`config.mk`:
```
export PLATFORM = ihp-sg13g2
export DESIGN_NAME = if_fetch_unit
export DESIGN_NICKNAME = d
export VERILOG_FILES = /design/src/rtl/if_fetch_unit.sv
export SDC_FILE = /design/constraint.sdc
export NUM_CORES = 1
export LEC_CHECK = 0
export BUFFER_PORTS_ARGS = -buffer_cell sg13g2_buf_2
export CORE_UTILIZATION = 53
export DETAILED_ROUTE_END_ITERATION = 10
export GPL_ROUTABILITY_DRIVEN = 1
export PLACE_DENSITY = 0.85
export RECOVER_POWER = 50
export SYNTH_ARGS = -nofsm -noshare
export SYNTH_HDL_FRONTEND = slang
export SYNTH_SLANG_ARGS = --single-unit
```
`constraint.sdc`:
```
create_clock -name clk -period 1.67 [get_ports clk]
set_input_delay 0.167 -clock clk [delete_from_list [all_inputs] [get_ports clk]]
set_output_delay 0.167 -clock clk [all_outputs]
set_load 0.02 [all_outputs]
```
`src/rtl/if_fetch_unit.sv`:
```
// Instruction fetch stage: owns the fetch PC, talks req/gnt/rvalid to imem,
// and holds one fetched instruction in a valid/ready buffer toward ID.
module if_fetch_unit #(
  parameter logic [63:0] PC_ENTRY = 64'h0000_0000_8000_0000,
  parameter logic [31:0] INST_NOP = 32'h0000_0013
) (
  input  logic        clk,
  input  logic        rst_n,
  input  logic        redirect_valid_i,
  input  logic [63:0] redirect_pc_i,
  output logic        imem_req_o,
  output logic [63:0] imem_addr_o,
  input  logic        imem_gnt_i,
  input  logic        imem_rvalid_i,
  input  logic [31:0] imem_rdata_i,
  output logic        out_valid_o,
  input  logic        out_ready_i,
  output logic [63:0] pc_if_o,
  output logic [31:0] inst_if_o
);

  typedef enum logic [1:0] {
    S_REQ,
    S_WAIT,
    S_DRAIN
  } state_e;

  state_e      state_q, state_d;
  logic [63:0] pc_q, pc_d;
  logic [63:0] pc_if_q, pc_if_d;
  logic [31:0] inst_q, inst_d;
  logic        valid_q, valid_d;
  logic        buf_free;
  logic        req;

  always_comb begin
    buf_free = !valid_q || out_ready_i;
    req      = rst_n && (state_q == S_REQ)
            && buf_free && !redirect_valid_i;
  end

  always_comb begin
    state_d = state_q;
    pc_d    = pc_q;
    pc_if_d = pc_if_q;
    inst_d  = inst_q;
    valid_d = valid_q;
    if (valid_q && out_ready_i) begin
      valid_d = 1'b0;
      inst_d  = INST_NOP;
    end
    if (redirect_valid_i) begin
      pc_d    = {redirect_pc_i[63:2], 2'b00};
      valid_d = 1'b0;
      inst_d  = INST_NOP;
      unique case (state_q)
        S_REQ:   state_d = S_REQ;
        S_WAIT,
        S_DRAIN: state_d = imem_rvalid_i ? S_REQ : S_DRAIN;
        default: state_d = S_REQ;
      endcase
    end else begin
      unique case (state_q)
        S_REQ: begin
          if (req && imem_gnt_i) state_d = S_WAIT;
        end
        S_WAIT: begin
          if (imem_rvalid_i) begin
            pc_if_d = pc_q;
            inst_d  = imem_rdata_i;
            valid_d = 1'b1;
            pc_d    = pc_q + 64'd4;
            state_d = S_REQ;
          end
        end
        S_DRAIN: begin
          // the cancelled fetch's response is swallowed here
          if (imem_rvalid_i) state_d = S_REQ;
        end
        default: state_d = S_REQ;
      endcase
    end
  end

  always_ff @(posedge clk or negedge rst_n) begin
    if (!rst_n) begin
      state_q <= S_REQ;
      pc_q    <= PC_ENTRY;
      pc_if_q <= PC_ENTRY;
      inst_q  <= INST_NOP;
      valid_q <= 1'b0;
    end else begin
      state_q <= state_d;
      pc_q    <= pc_d;
      pc_if_q <= pc_if_d;
      inst_q  <= inst_d;
      valid_q <= valid_d;
    end
  end

  assign imem_req_o  = req;
  assign imem_addr_o = pc_q;
  assign out_valid_o = valid_q;
  assign pc_if_o     = pc_if_q;
  assign inst_if_o   = valid_q ? inst_q : INST_NOP;

endmodule

```
==> impl_metrics.yaml, run 1 <==
synth:
  synth-compound-area-share_pct: 7.78
  synth_comb_area_leader: "simple AND/OR/NAND/NOR gates"
  ys_warn_count: 1
  avgSynthCellArea_um2: 18.4
  synth.distinct_cells: 37
  synth_xor_area_share_pct: 3.16
  ys_ff_latch: 159
  yosysSeqAreaShare_pct: 54.7
  ys.flop_type: "dfrbpq_1"
  yosys.area_share.simple_pct: 19.7
  syn_area_um2: 14300
  synthCells: 774
  synthMuxAreaShare_pct: 8.79
pwr:
  power.leakage_nw: 606
  power-per-cell-area_nw_per_um2: 610
  p_sw_mw: 2.50
  power_frac_seq_pct: 52.0
  total_power_mw: 12.1
  irDropWorstVdd_v: 0.00821
  swShare_pct: 20.8
  power.share.combinational_pct: 13.9
  pwr-share-clk_pct: 34.1
  p_int_mw: 9.55
finish:
  final_cell_mix: "196 x buf_1, 190 x buf_2, 159 x dfrbpq_1, 87 x dlygate4sd3_1, 71 x nand2_1"
  post_layout_nonfiller_instances: 1235
  final_util_pct: 74.3
  final_area_um2: 19800
  layout-drive-gt1-share_pct: 20.0
  nets: 1338
  mostFrequentLayoutCell: "buf_1"
  syn2layout_area_growth_pct: 38.6
  diodes: 0
  fillCellCount: 1091
timing:
  drv_fanout: 1
  fin_crit_sh_pct: 92.7
  fin_worst_skew_ns: 0.00663
  fmax_mhz: 646
  tightest_slew_ns: 0.277
  setup_viol: 0
  hold_slack_ns: 0.0136
  slew_headroom_pct: 89.0
  hold_viol: 0
  drv_slew: 0
  layout_setup_ws_ns: 0.122
  rsz0062_at_grt: "false"
  min_period_ns: 1.55
  setup_tns_ns: 0
worst_setup_path:
  startpoint_type: "flip-flop"
  cpLargestDelayFamily: "simple AND/OR/NAND/NOR gates"
  cp.buffers_inverters: 2
  worst_ep_required_time_ns: 1.92
  critical_path_class: "flip-flop to flip-flop"
  crit_path_max_fanout: 6
  end_kind: "flip-flop"
  critPathMostFrequentCell: "nand3_1"
  slowest_delay_ns: 0.25
  slowest_stage: "dfrbpq_1"
  cp_cell_sequence: "nand2_1 > nor4_1 > buf_2 > nand3_1 > buf_1 > or4_1 > nand3_1"
  cp.arrival_ns: 1.79
run:
  drv_cap: 0
cts:
  clk_pin_slew_worst_paths_ns: 0.03
  cts_resized: 0
  cts_tree: "done"
  htreeDepth: 5
  cts_sinks: 159
  clkLatencyLatePin_ns: 0.37
  cts_buffers: 49
  clk_root_buffer_cell: "buf_8"
  cts_buffer_depth: 3
min_path:
  hp-class: "input pin to flip-flop"
global_route:
  grt.total_usage_pct: 12.4
  grt_pass1_wl_mm: 56.4
  grt_max_degree: 17
  grt_overflow: 0
  antenna_found_initial: 0
  grt_pass1_vias: 7649
placed_design:
  dp_cells: 1093
  detailed_place_hpwl_mm: 26.2
  routabilityCongestion: 0.564
  pre_cts_ws_ns: 0.0826
  io_buffers: 257
  place_area_um2: 16900
floorplan:
  die_area_um2: 39600
  die_h_um: 199
  die_w_um: 199
  tap_cells: 0
  core_area_um2: 26600
  rows: 43
  initial_core_util_pct: 53.6
  num_io_pins: 264
route:
  drtIter0Drc: 572
  wl_per_cell_um: 30.4
  vias: 7592
  ant_nets: 0
  drt_wl_total_mm: 37.5
  drt_pass1_iterations: 5
  via_per_inst: 6.15
  drc: 0
status:
  violations: "fanout limit"
  status: "complete, but fails checks"
path summary, 6_finish.rpt:
kind / start / cells past startpoint / slack, ns / end
worst max-delay path: imem_addr_o[9] / 7 / 0.12 / imem_addr_o[63]
worst min-delay path: redirect_pc_i[61] / 3 / 0.01 / imem_addr_o[61]
worst max register to register: imem_addr_o[9] / 7 / 0.12 / imem_addr_o[63]
worst min register to register: inst_q[0] / 2 / 0.28 / inst_q[0]
max in group asynchronous: rst_n / 4 / 0.72 / pc_if_o[29]
min in group asynchronous: rst_n / 2 / 0.33 / pc_if_o[58]
routing by layer:
| metal | vias up | track usage (%) | routed length (um) |
|---|---|---|---|
| Metal1 | 3745 | - | - |
| Metal3 | 283 | 18.4 | 16000 |
| Metal5 | - | 0 | 0 |
| Metal4 | 0 | 0.627 | 1960 |
| Metal2 | 3564 | 32.2 | 19600 |
layout make-up:
type / instances / area (um2) / area share, %
Timing Repair Buffer: 474 / 4580 / 23.2
Inverter: 40 / 230 / 1.17
Sequential cell: 159 / 7790 / 39.4
Tie cell: 4 / 29.0 / 0.147
Clock inverter: 1 / 5.44 / 0.0276
Clock buffer: 49 / 1500 / 7.61
Multi-Input combinational cell: 508 / 5620 / 28.4
what timing repair did:
item	CTS	global route
hold buffers	85	2
setup buffers	0	5
setup endpoints to repair	0	22
hold endpoints to repair	85	2
power groups by stage:
stage,sequential (mW),combinational [mW],clock [mW]
after floorplan,6.57,0.521,0
after global placement,6.27,1.60,0
final,6.27,1.67,4.12
after detailed placement,6.29,1.63,0
after CTS,6.26,1.76,4.12
after global routing,6.32,1.80,4.31
sequential cells by signal, summed over array words and instances (netlist names):
register / count
imem_addr_o: 62
pc_if_o: 62
inst_q: 32
state_q: 2
out_valid_o: 1
cells in the mapped netlist (all sizes together), types with 10 or more instances:
master,number,area [um2]
nand3,41,372
nor2b,28,254
buf,66,606
nor2,26,189
mux2,69,1250
a22oi,34,369
inv,40,230
dfrbpq,159,7790
xnor2,22,319
nand2,72,526
and2,35,318
nand2b,12,109
o21ai,51,463
nor3,12,123
or4,13,189
and4,10,147
nand4,18,196
nor4,24,272
a21o,16,203
worst reg2reg max path, stage delays in order, from the launching register on:
cell	delay, ns
dfrbpq_1	0.25
nand2_1	0.18
nor4_1	0.18
buf_2	0.16
nand3_1	0.21
buf_1	0.19
or4_1	0.20
nand3_1	0.05
logic make-up after synthesis:
kind of cell,after synthesis
muxes,69
other,1
xor gates and xnor gates,31
buffers and inverters,106
AOI/OAI and AO/OA,108
DFF,159
and+or+nand+nor,300
(Power assumes the default switching activity.)
==> run 2, diff against run 1 <==
--- a/config.mk
+++ b/config.mk
@@ -6,11 +6,11 @@
 export NUM_CORES = 1
 export LEC_CHECK = 0
 export BUFFER_PORTS_ARGS = -buffer_cell sg13g2_buf_2
-export CORE_UTILIZATION = 53
+export CORE_UTILIZATION = 57
 export DETAILED_ROUTE_END_ITERATION = 10
 export GPL_ROUTABILITY_DRIVEN = 1
-export PLACE_DENSITY = 0.85
-export RECOVER_POWER = 50
+export PLACE_DENSITY = 0.9
+export RECOVER_POWER = 100
 export SYNTH_ARGS = -nofsm -noshare
 export SYNTH_HDL_FRONTEND = slang
 export SYNTH_SLANG_ARGS = --single-unit
==> constraint.sdc (replaced) <==
create_clock -name clk -period 1.8 [get_ports clk]
set_input_delay 0.09 -clock clk [delete_from_list [all_inputs] [get_ports clk]]
set_output_delay 0.09 -clock clk [all_outputs]
set_load 0.02 [all_outputs]
==> run 2 against run 1 <==
The flow still finishes with violations (fanout limit). Register-to-register slack about the same. Power down 6.4%. Wire length increased by 9.0%. Sequential cell count unchanged. Via count up 5.3%. Utilization increased by 6.2 points. Design area shrank 0.62%. Setup slack got worse by 0.0055 ns.
==> impl_metrics.yaml, run 2 (synthesis results as in run 1) <==
finish:
  nets: 1331
  multi_input_area_um2: 5620
  final_cell_mix: "269 x buf_1, 159 x dfrbpq_1, 100 x buf_2, 98 x dlygate4sd3_1, 71 x nand2_1"
  fillCellCount: 908
  mostFrequentLayoutCell: "buf_1"
  regArea_um2: 7790
  layout-drive-gt1-share_pct: 12.7
  syn2layout_area_growth_pct: 37.8
  diodes: 0
  post_layout_nonfiller_instances: 1228
  final_util_pct: 80.5
route:
  vias: 7993
  ant_nets: 0
  wl_per_cell_um: 33.3
  drtIter0Drc: 751
  top_layer: "Metal5"
  via_per_inst: 6.51
  metal2_length_mm: 21.9
  drt_pass1_iterations: 5
  detailroute.wirelength.metal3_mm: 16.1
  drc: 0
  wl_metal4_mm: 2.97
  drt_wl_total_mm: 40.9
worst_setup_path:
  crit_path_max_fanout: 6
  critical_path_class: "flip-flop to flip-flop"
  crit_start: "imem_addr_o[4]"
  cp.arrival_ns: 1.91
  end_kind: "flip-flop"
  r2r-start: "imem_addr_o[4]"
  startpoint_type: "flip-flop"
  worst_ep_required_time_ns: 2.02
floorplan:
  die_w_um: 193
  initial_core_util_pct: 58.4
  core_area_um2: 24400
  num_io_pins: 264
  tap_cells: 0
  die_area_um2: 37300
  rows: 41
  die_h_um: 193
timing:
  slew_headroom_pct: 75.9
  setup_viol: 0
  hold_viol: 0
  drv_slew: 0
  fin_crit_sh_pct: 93.5
  setup_tns_ns: 0
  hold_slack_ns: 0.0655
  fin_worst_skew_ns: 0.00788
  tightest_slew_ns: 0.606
  drv_fanout: 1
  min_period_ns: 1.68
  fmax_mhz: 594
  rsz0062_at_grt: "false"
status:
  status: "complete, but fails checks"
  violations: "fanout limit"
cts:
  clkLatencyLatePin_ns: 0.37
  clk_pin_slew_worst_paths_ns: 0.03
  clk_root_buffer_cell: "buf_8"
  cts_buffers: 49
  cts_tree: "done"
  htreeDepth: 5
  cts_buffer_depth: 3
  cts_sinks: 159
global_route:
  grt_pass1_wl_mm: 60.5
  grt_overflow: 0
  grt.total_usage_pct: 14.5
  grt_pass1_vias: 7701
  grt_max_degree: 17
  antenna_found_initial: 0
run:
  drv_cap: 0
pwr:
  power-per-cell-area_nw_per_um2: 575
  power.leakage_nw: 477
  irDropWorstVdd_v: 0.0102
min_path:
  hp-class: "input pin to flip-flop"
  holdCritStartpoint: "redirect_valid_i"
placed_design:
  routabilityCongestion: 0.563
  dp_cells: 1080
  detailed_place_hpwl_mm: 26.3
  io_buffers: 257
run 2: through the flow:
| step | setup WS, ns | power (mW) | cell area, um2 |
|---|---|---|---|
| final | 0.117 | 11.3 | 19600 |
| after global routing | 0.0147 | 11.6 | 19600 |
| after CTS | 0.186 | 11.3 | 20000 |
| after detailed placement | 0.194 | 7.35 | 16800 |
| after global placement | 0.260 | 7.28 | 16800 |
| after floorplan | 0.336 | 6.58 | 14300 |
run 2: layout make-up:
| class | instances | share of cell area, % |
|---|---|---|
| Multi-Input combinational cell | 508 | 28.6 |
| Tie cell | 4 | 0.148 |
| Clock inverter | 1 | 0.0277 |
| Timing Repair Buffer | 467 | 22.7 |
| Sequential cell | 159 | 39.7 |
| Clock buffer | 49 | 7.66 |
| Inverter | 40 | 1.17 |
run 2: critical path, cell delays in order (launching register included):
cell and delay [ns]:
dfrbpq_1 0.28, nand4_1 0.22, or4_1 0.22, buf_1 0.16
buf_1 0.15, nor4_1 0.22, xnor2_1 0.16, o21ai_1 0.13
run 2: repair_timing:
action | CTS | global route
endpoints found under the setup margin | 0 | 1
setup buffers | 0 | 0
hold buffers | 98 | 0
endpoints found under the hold margin | 98 | 0
gates resized for setup | 0 | 2
run 2: power breakdown:
part	total, mW	switching, mW	internal [mW]
sequential	5.85	0.312	5.54
clock	3.88	1.24	2.64
combinational	1.56	0.883	0.677
run 2: worst paths after layout:
check                                   to  slack, ns  cells after the start
max                        imem_addr_o[17]       0.12                      7
min                            out_valid_o       0.07                      3
max reg2reg                imem_addr_o[17]       0.12                      7
min in group asynchronous      pc_if_o[43]       0.48                      2
min reg2reg                    pc_if_o[16]       0.28                      2
max in group asynchronous       inst_q[21]       0.50                      5
run 2: per-layer routing:
layer   vias up  track usage, %
Metal1     3735               -
Metal2     3808            39.8
Metal3      440            19.4
Metal4       10            1.02
Metal5        -               0
==> run 3, diff against run 2 <==
--- a/config.mk
+++ b/config.mk
@@ -6,10 +6,10 @@
 export NUM_CORES = 1
 export LEC_CHECK = 0
 export BUFFER_PORTS_ARGS = -buffer_cell sg13g2_buf_2
-export CORE_UTILIZATION = 57
+export CORE_UTILIZATION = 50
 export DETAILED_ROUTE_END_ITERATION = 10
 export GPL_ROUTABILITY_DRIVEN = 1
-export PLACE_DENSITY = 0.9
+export PLACE_DENSITY = 0.81
 export RECOVER_POWER = 100
 export SYNTH_ARGS = -nofsm -noshare
 export SYNTH_HDL_FRONTEND = slang
==> run 3 against run 2 <==
The flow still finishes with violations (fanout limit). Final cell count is 0.49% higher. Setup slack improved by 0.0086 ns. Via count fell by 4.6%. Die area grew 11%. Maximum frequency rose by 0.51%. Critical path type is now flip-flop to primary output. Largest cell class unchanged. Largest power group unchanged.
==> impl_metrics.yaml, run 3 (synthesis results as in run 1) <==
floorplan:
  rows: 44
  core_area_um2: 28000
  die_area_um2: 41500
  num_io_pins: 264
  die_w_um: 204
  initial_core_util_pct: 50.9
  die_h_um: 204
  tap_cells: 0
cts:
  clkLatencyLatePin_ns: 0.37
  cts_sinks: 159
  cts_tree: "done"
  clk_root_buffer_cell: "buf_8"
  cts_buffer_depth: 3
  clk_pin_slew_worst_paths_ns: 0.03
  cts_buffers: 49
  htreeDepth: 5
timing:
  setup_tns_ns: 0
  drv_slew: 0
  tightest_slew_ns: 0.585
  setup_viol: 0
  drv_fanout: 1
  min_period_ns: 1.67
  fmax_mhz: 597
  fin_worst_skew_ns: 0.00544
  fin_crit_sh_pct: 93.0
  hold_viol: 0
  slew_headroom_pct: 76.7
  rsz0062_at_grt: "false"
route:
  ant_nets: 0
  via_per_inst: 6.18
  wl_per_cell_um: 31.0
  vias: 7629
  metal2_length_mm: 19.4
  drc: 0
  drt_wl_total_mm: 38.2
  detailroute.wirelength.metal3_mm: 16.4
  wl_metal4_mm: 2.39
  drt_pass1_iterations: 5
  drtIter0Drc: 490
finish:
  final_cell_mix: "264 x buf_1, 158 x dfrbpq_1, 106 x buf_2, 101 x dlygate4sd3_1, 71 x nand2_1"
  diodes: 0
  mostFrequentLayoutCell: "buf_1"
  syn2layout_area_growth_pct: 38.5
  nets: 1337
  layout-drive-gt1-share_pct: 13.4
  final_area_um2: 19700
pwr:
  irDropWorstVdd_v: 0.0128
  power-per-cell-area_nw_per_um2: 566
  power.leakage_nw: 683
placed_design:
  routabilityCongestion: 0.559
  detailed_place_hpwl_mm: 26.6
  io_buffers: 257
  place_area_um2: 16900
global_route:
  grt_pass1_wl_mm: 57.2
  grt_pass1_vias: 7678
  antenna_found_initial: 0
  grt_max_degree: 17
  grt.total_usage_pct: 12.1
  grt_overflow: 0
worst_setup_path:
  startpoint_type: "flip-flop"
  critical_path_class: "flip-flop to primary output"
  worst_ep_required_time_ns: 1.71
  cp.arrival_ns: 1.58
  crit_path_max_fanout: 8
  end_kind: "primary output"
status:
  violations: "fanout limit"
  status: "complete, but fails checks"
min_path:
  hp-class: "input pin to flip-flop"
run:
  drv_cap: 0
==> run 3: timing repair <==
| item | in CTS | in global routing |
|---|---|---|
| setup buffers | 0 | 2 |
| resized for setup | 0 | 3 |
| endpoints found under the hold margin | 99 | 0 |
| hold buffers | 101 | 0 |
| endpoints found under the setup margin | 0 | 9 |
==> run 3: cell type report <==
| cell class | instances | area [um2] |
|---|---|---|
| multi-input cells | 508 | 5620 |
| inverters | 40 | 230 |
| flip-flops and latches | 159 | 7790 |
| clock buffers | 49 | 1500 |
| clock inverters | 1 | 5.44 |
| fillers | 1260 | 8290 |
| repair buffers | 473 | 4560 |
| tie cells | 4 | 29.0 |
==> run 3: report_power, final <==
group	switching [mW]	total, mW	internal (mW)
sequential	0.282	5.82	5.54
clock	1.17	3.81	2.64
combinational	0.858	1.54	0.683
total	2.31	11.2	8.86
==> run 3: per-stage QoR <==
step	worst slack (ns)	power [mW]	std cells	hold slack [ns]	utilization, %
6_report	0.125	11.2	1234	0.159	70.4
5_1_grt	0.0183	11.5	1234	0.195	70.4
4_1_cts	0.0393	11.3	1232	0.0693	71.5
3_5_place_dp	0.176	7.35	1081	0.241	60.2
3_3_place_gp	0.190	7.30	1081	0.234	60.2
2_1_floorplan	0.336	6.58	777	0.171	-
==> run 3: worst paths after layout <==
check,from,endpoint,cells past startpoint,slack [ns]
worst max-delay path,out_valid_o,inst_if_o[9],6,0.13
worst min-delay path,redirect_valid_i,out_valid_o,3,0.16
worst max register to register,imem_addr_o[9],imem_addr_o[56],7,0.15
worst min register to register,pc_if_o[21],pc_if_o[21],2,0.28
max in group asynchronous,rst_n,pc_if_o[25],5,0.61
min in group asynchronous,rst_n,imem_addr_o[46],2,0.43
==> run 3: layer usage <==
metal   GRT usage [%]  up-vias
Metal2           30.6     3573
Metal3           18.1      316
Metal5              0        -
Metal1              -     3738
Metal4           1.38        2
==> run 3: critical path, cell delays in order, from the launching register on <==
cell and delay (ns):
dfrbpq_2 0.24, buf_2 0.15, buf_1 0.15, buf_1 0.18, buf_1 0.19, and2_1 0.13, buf_1 0.16
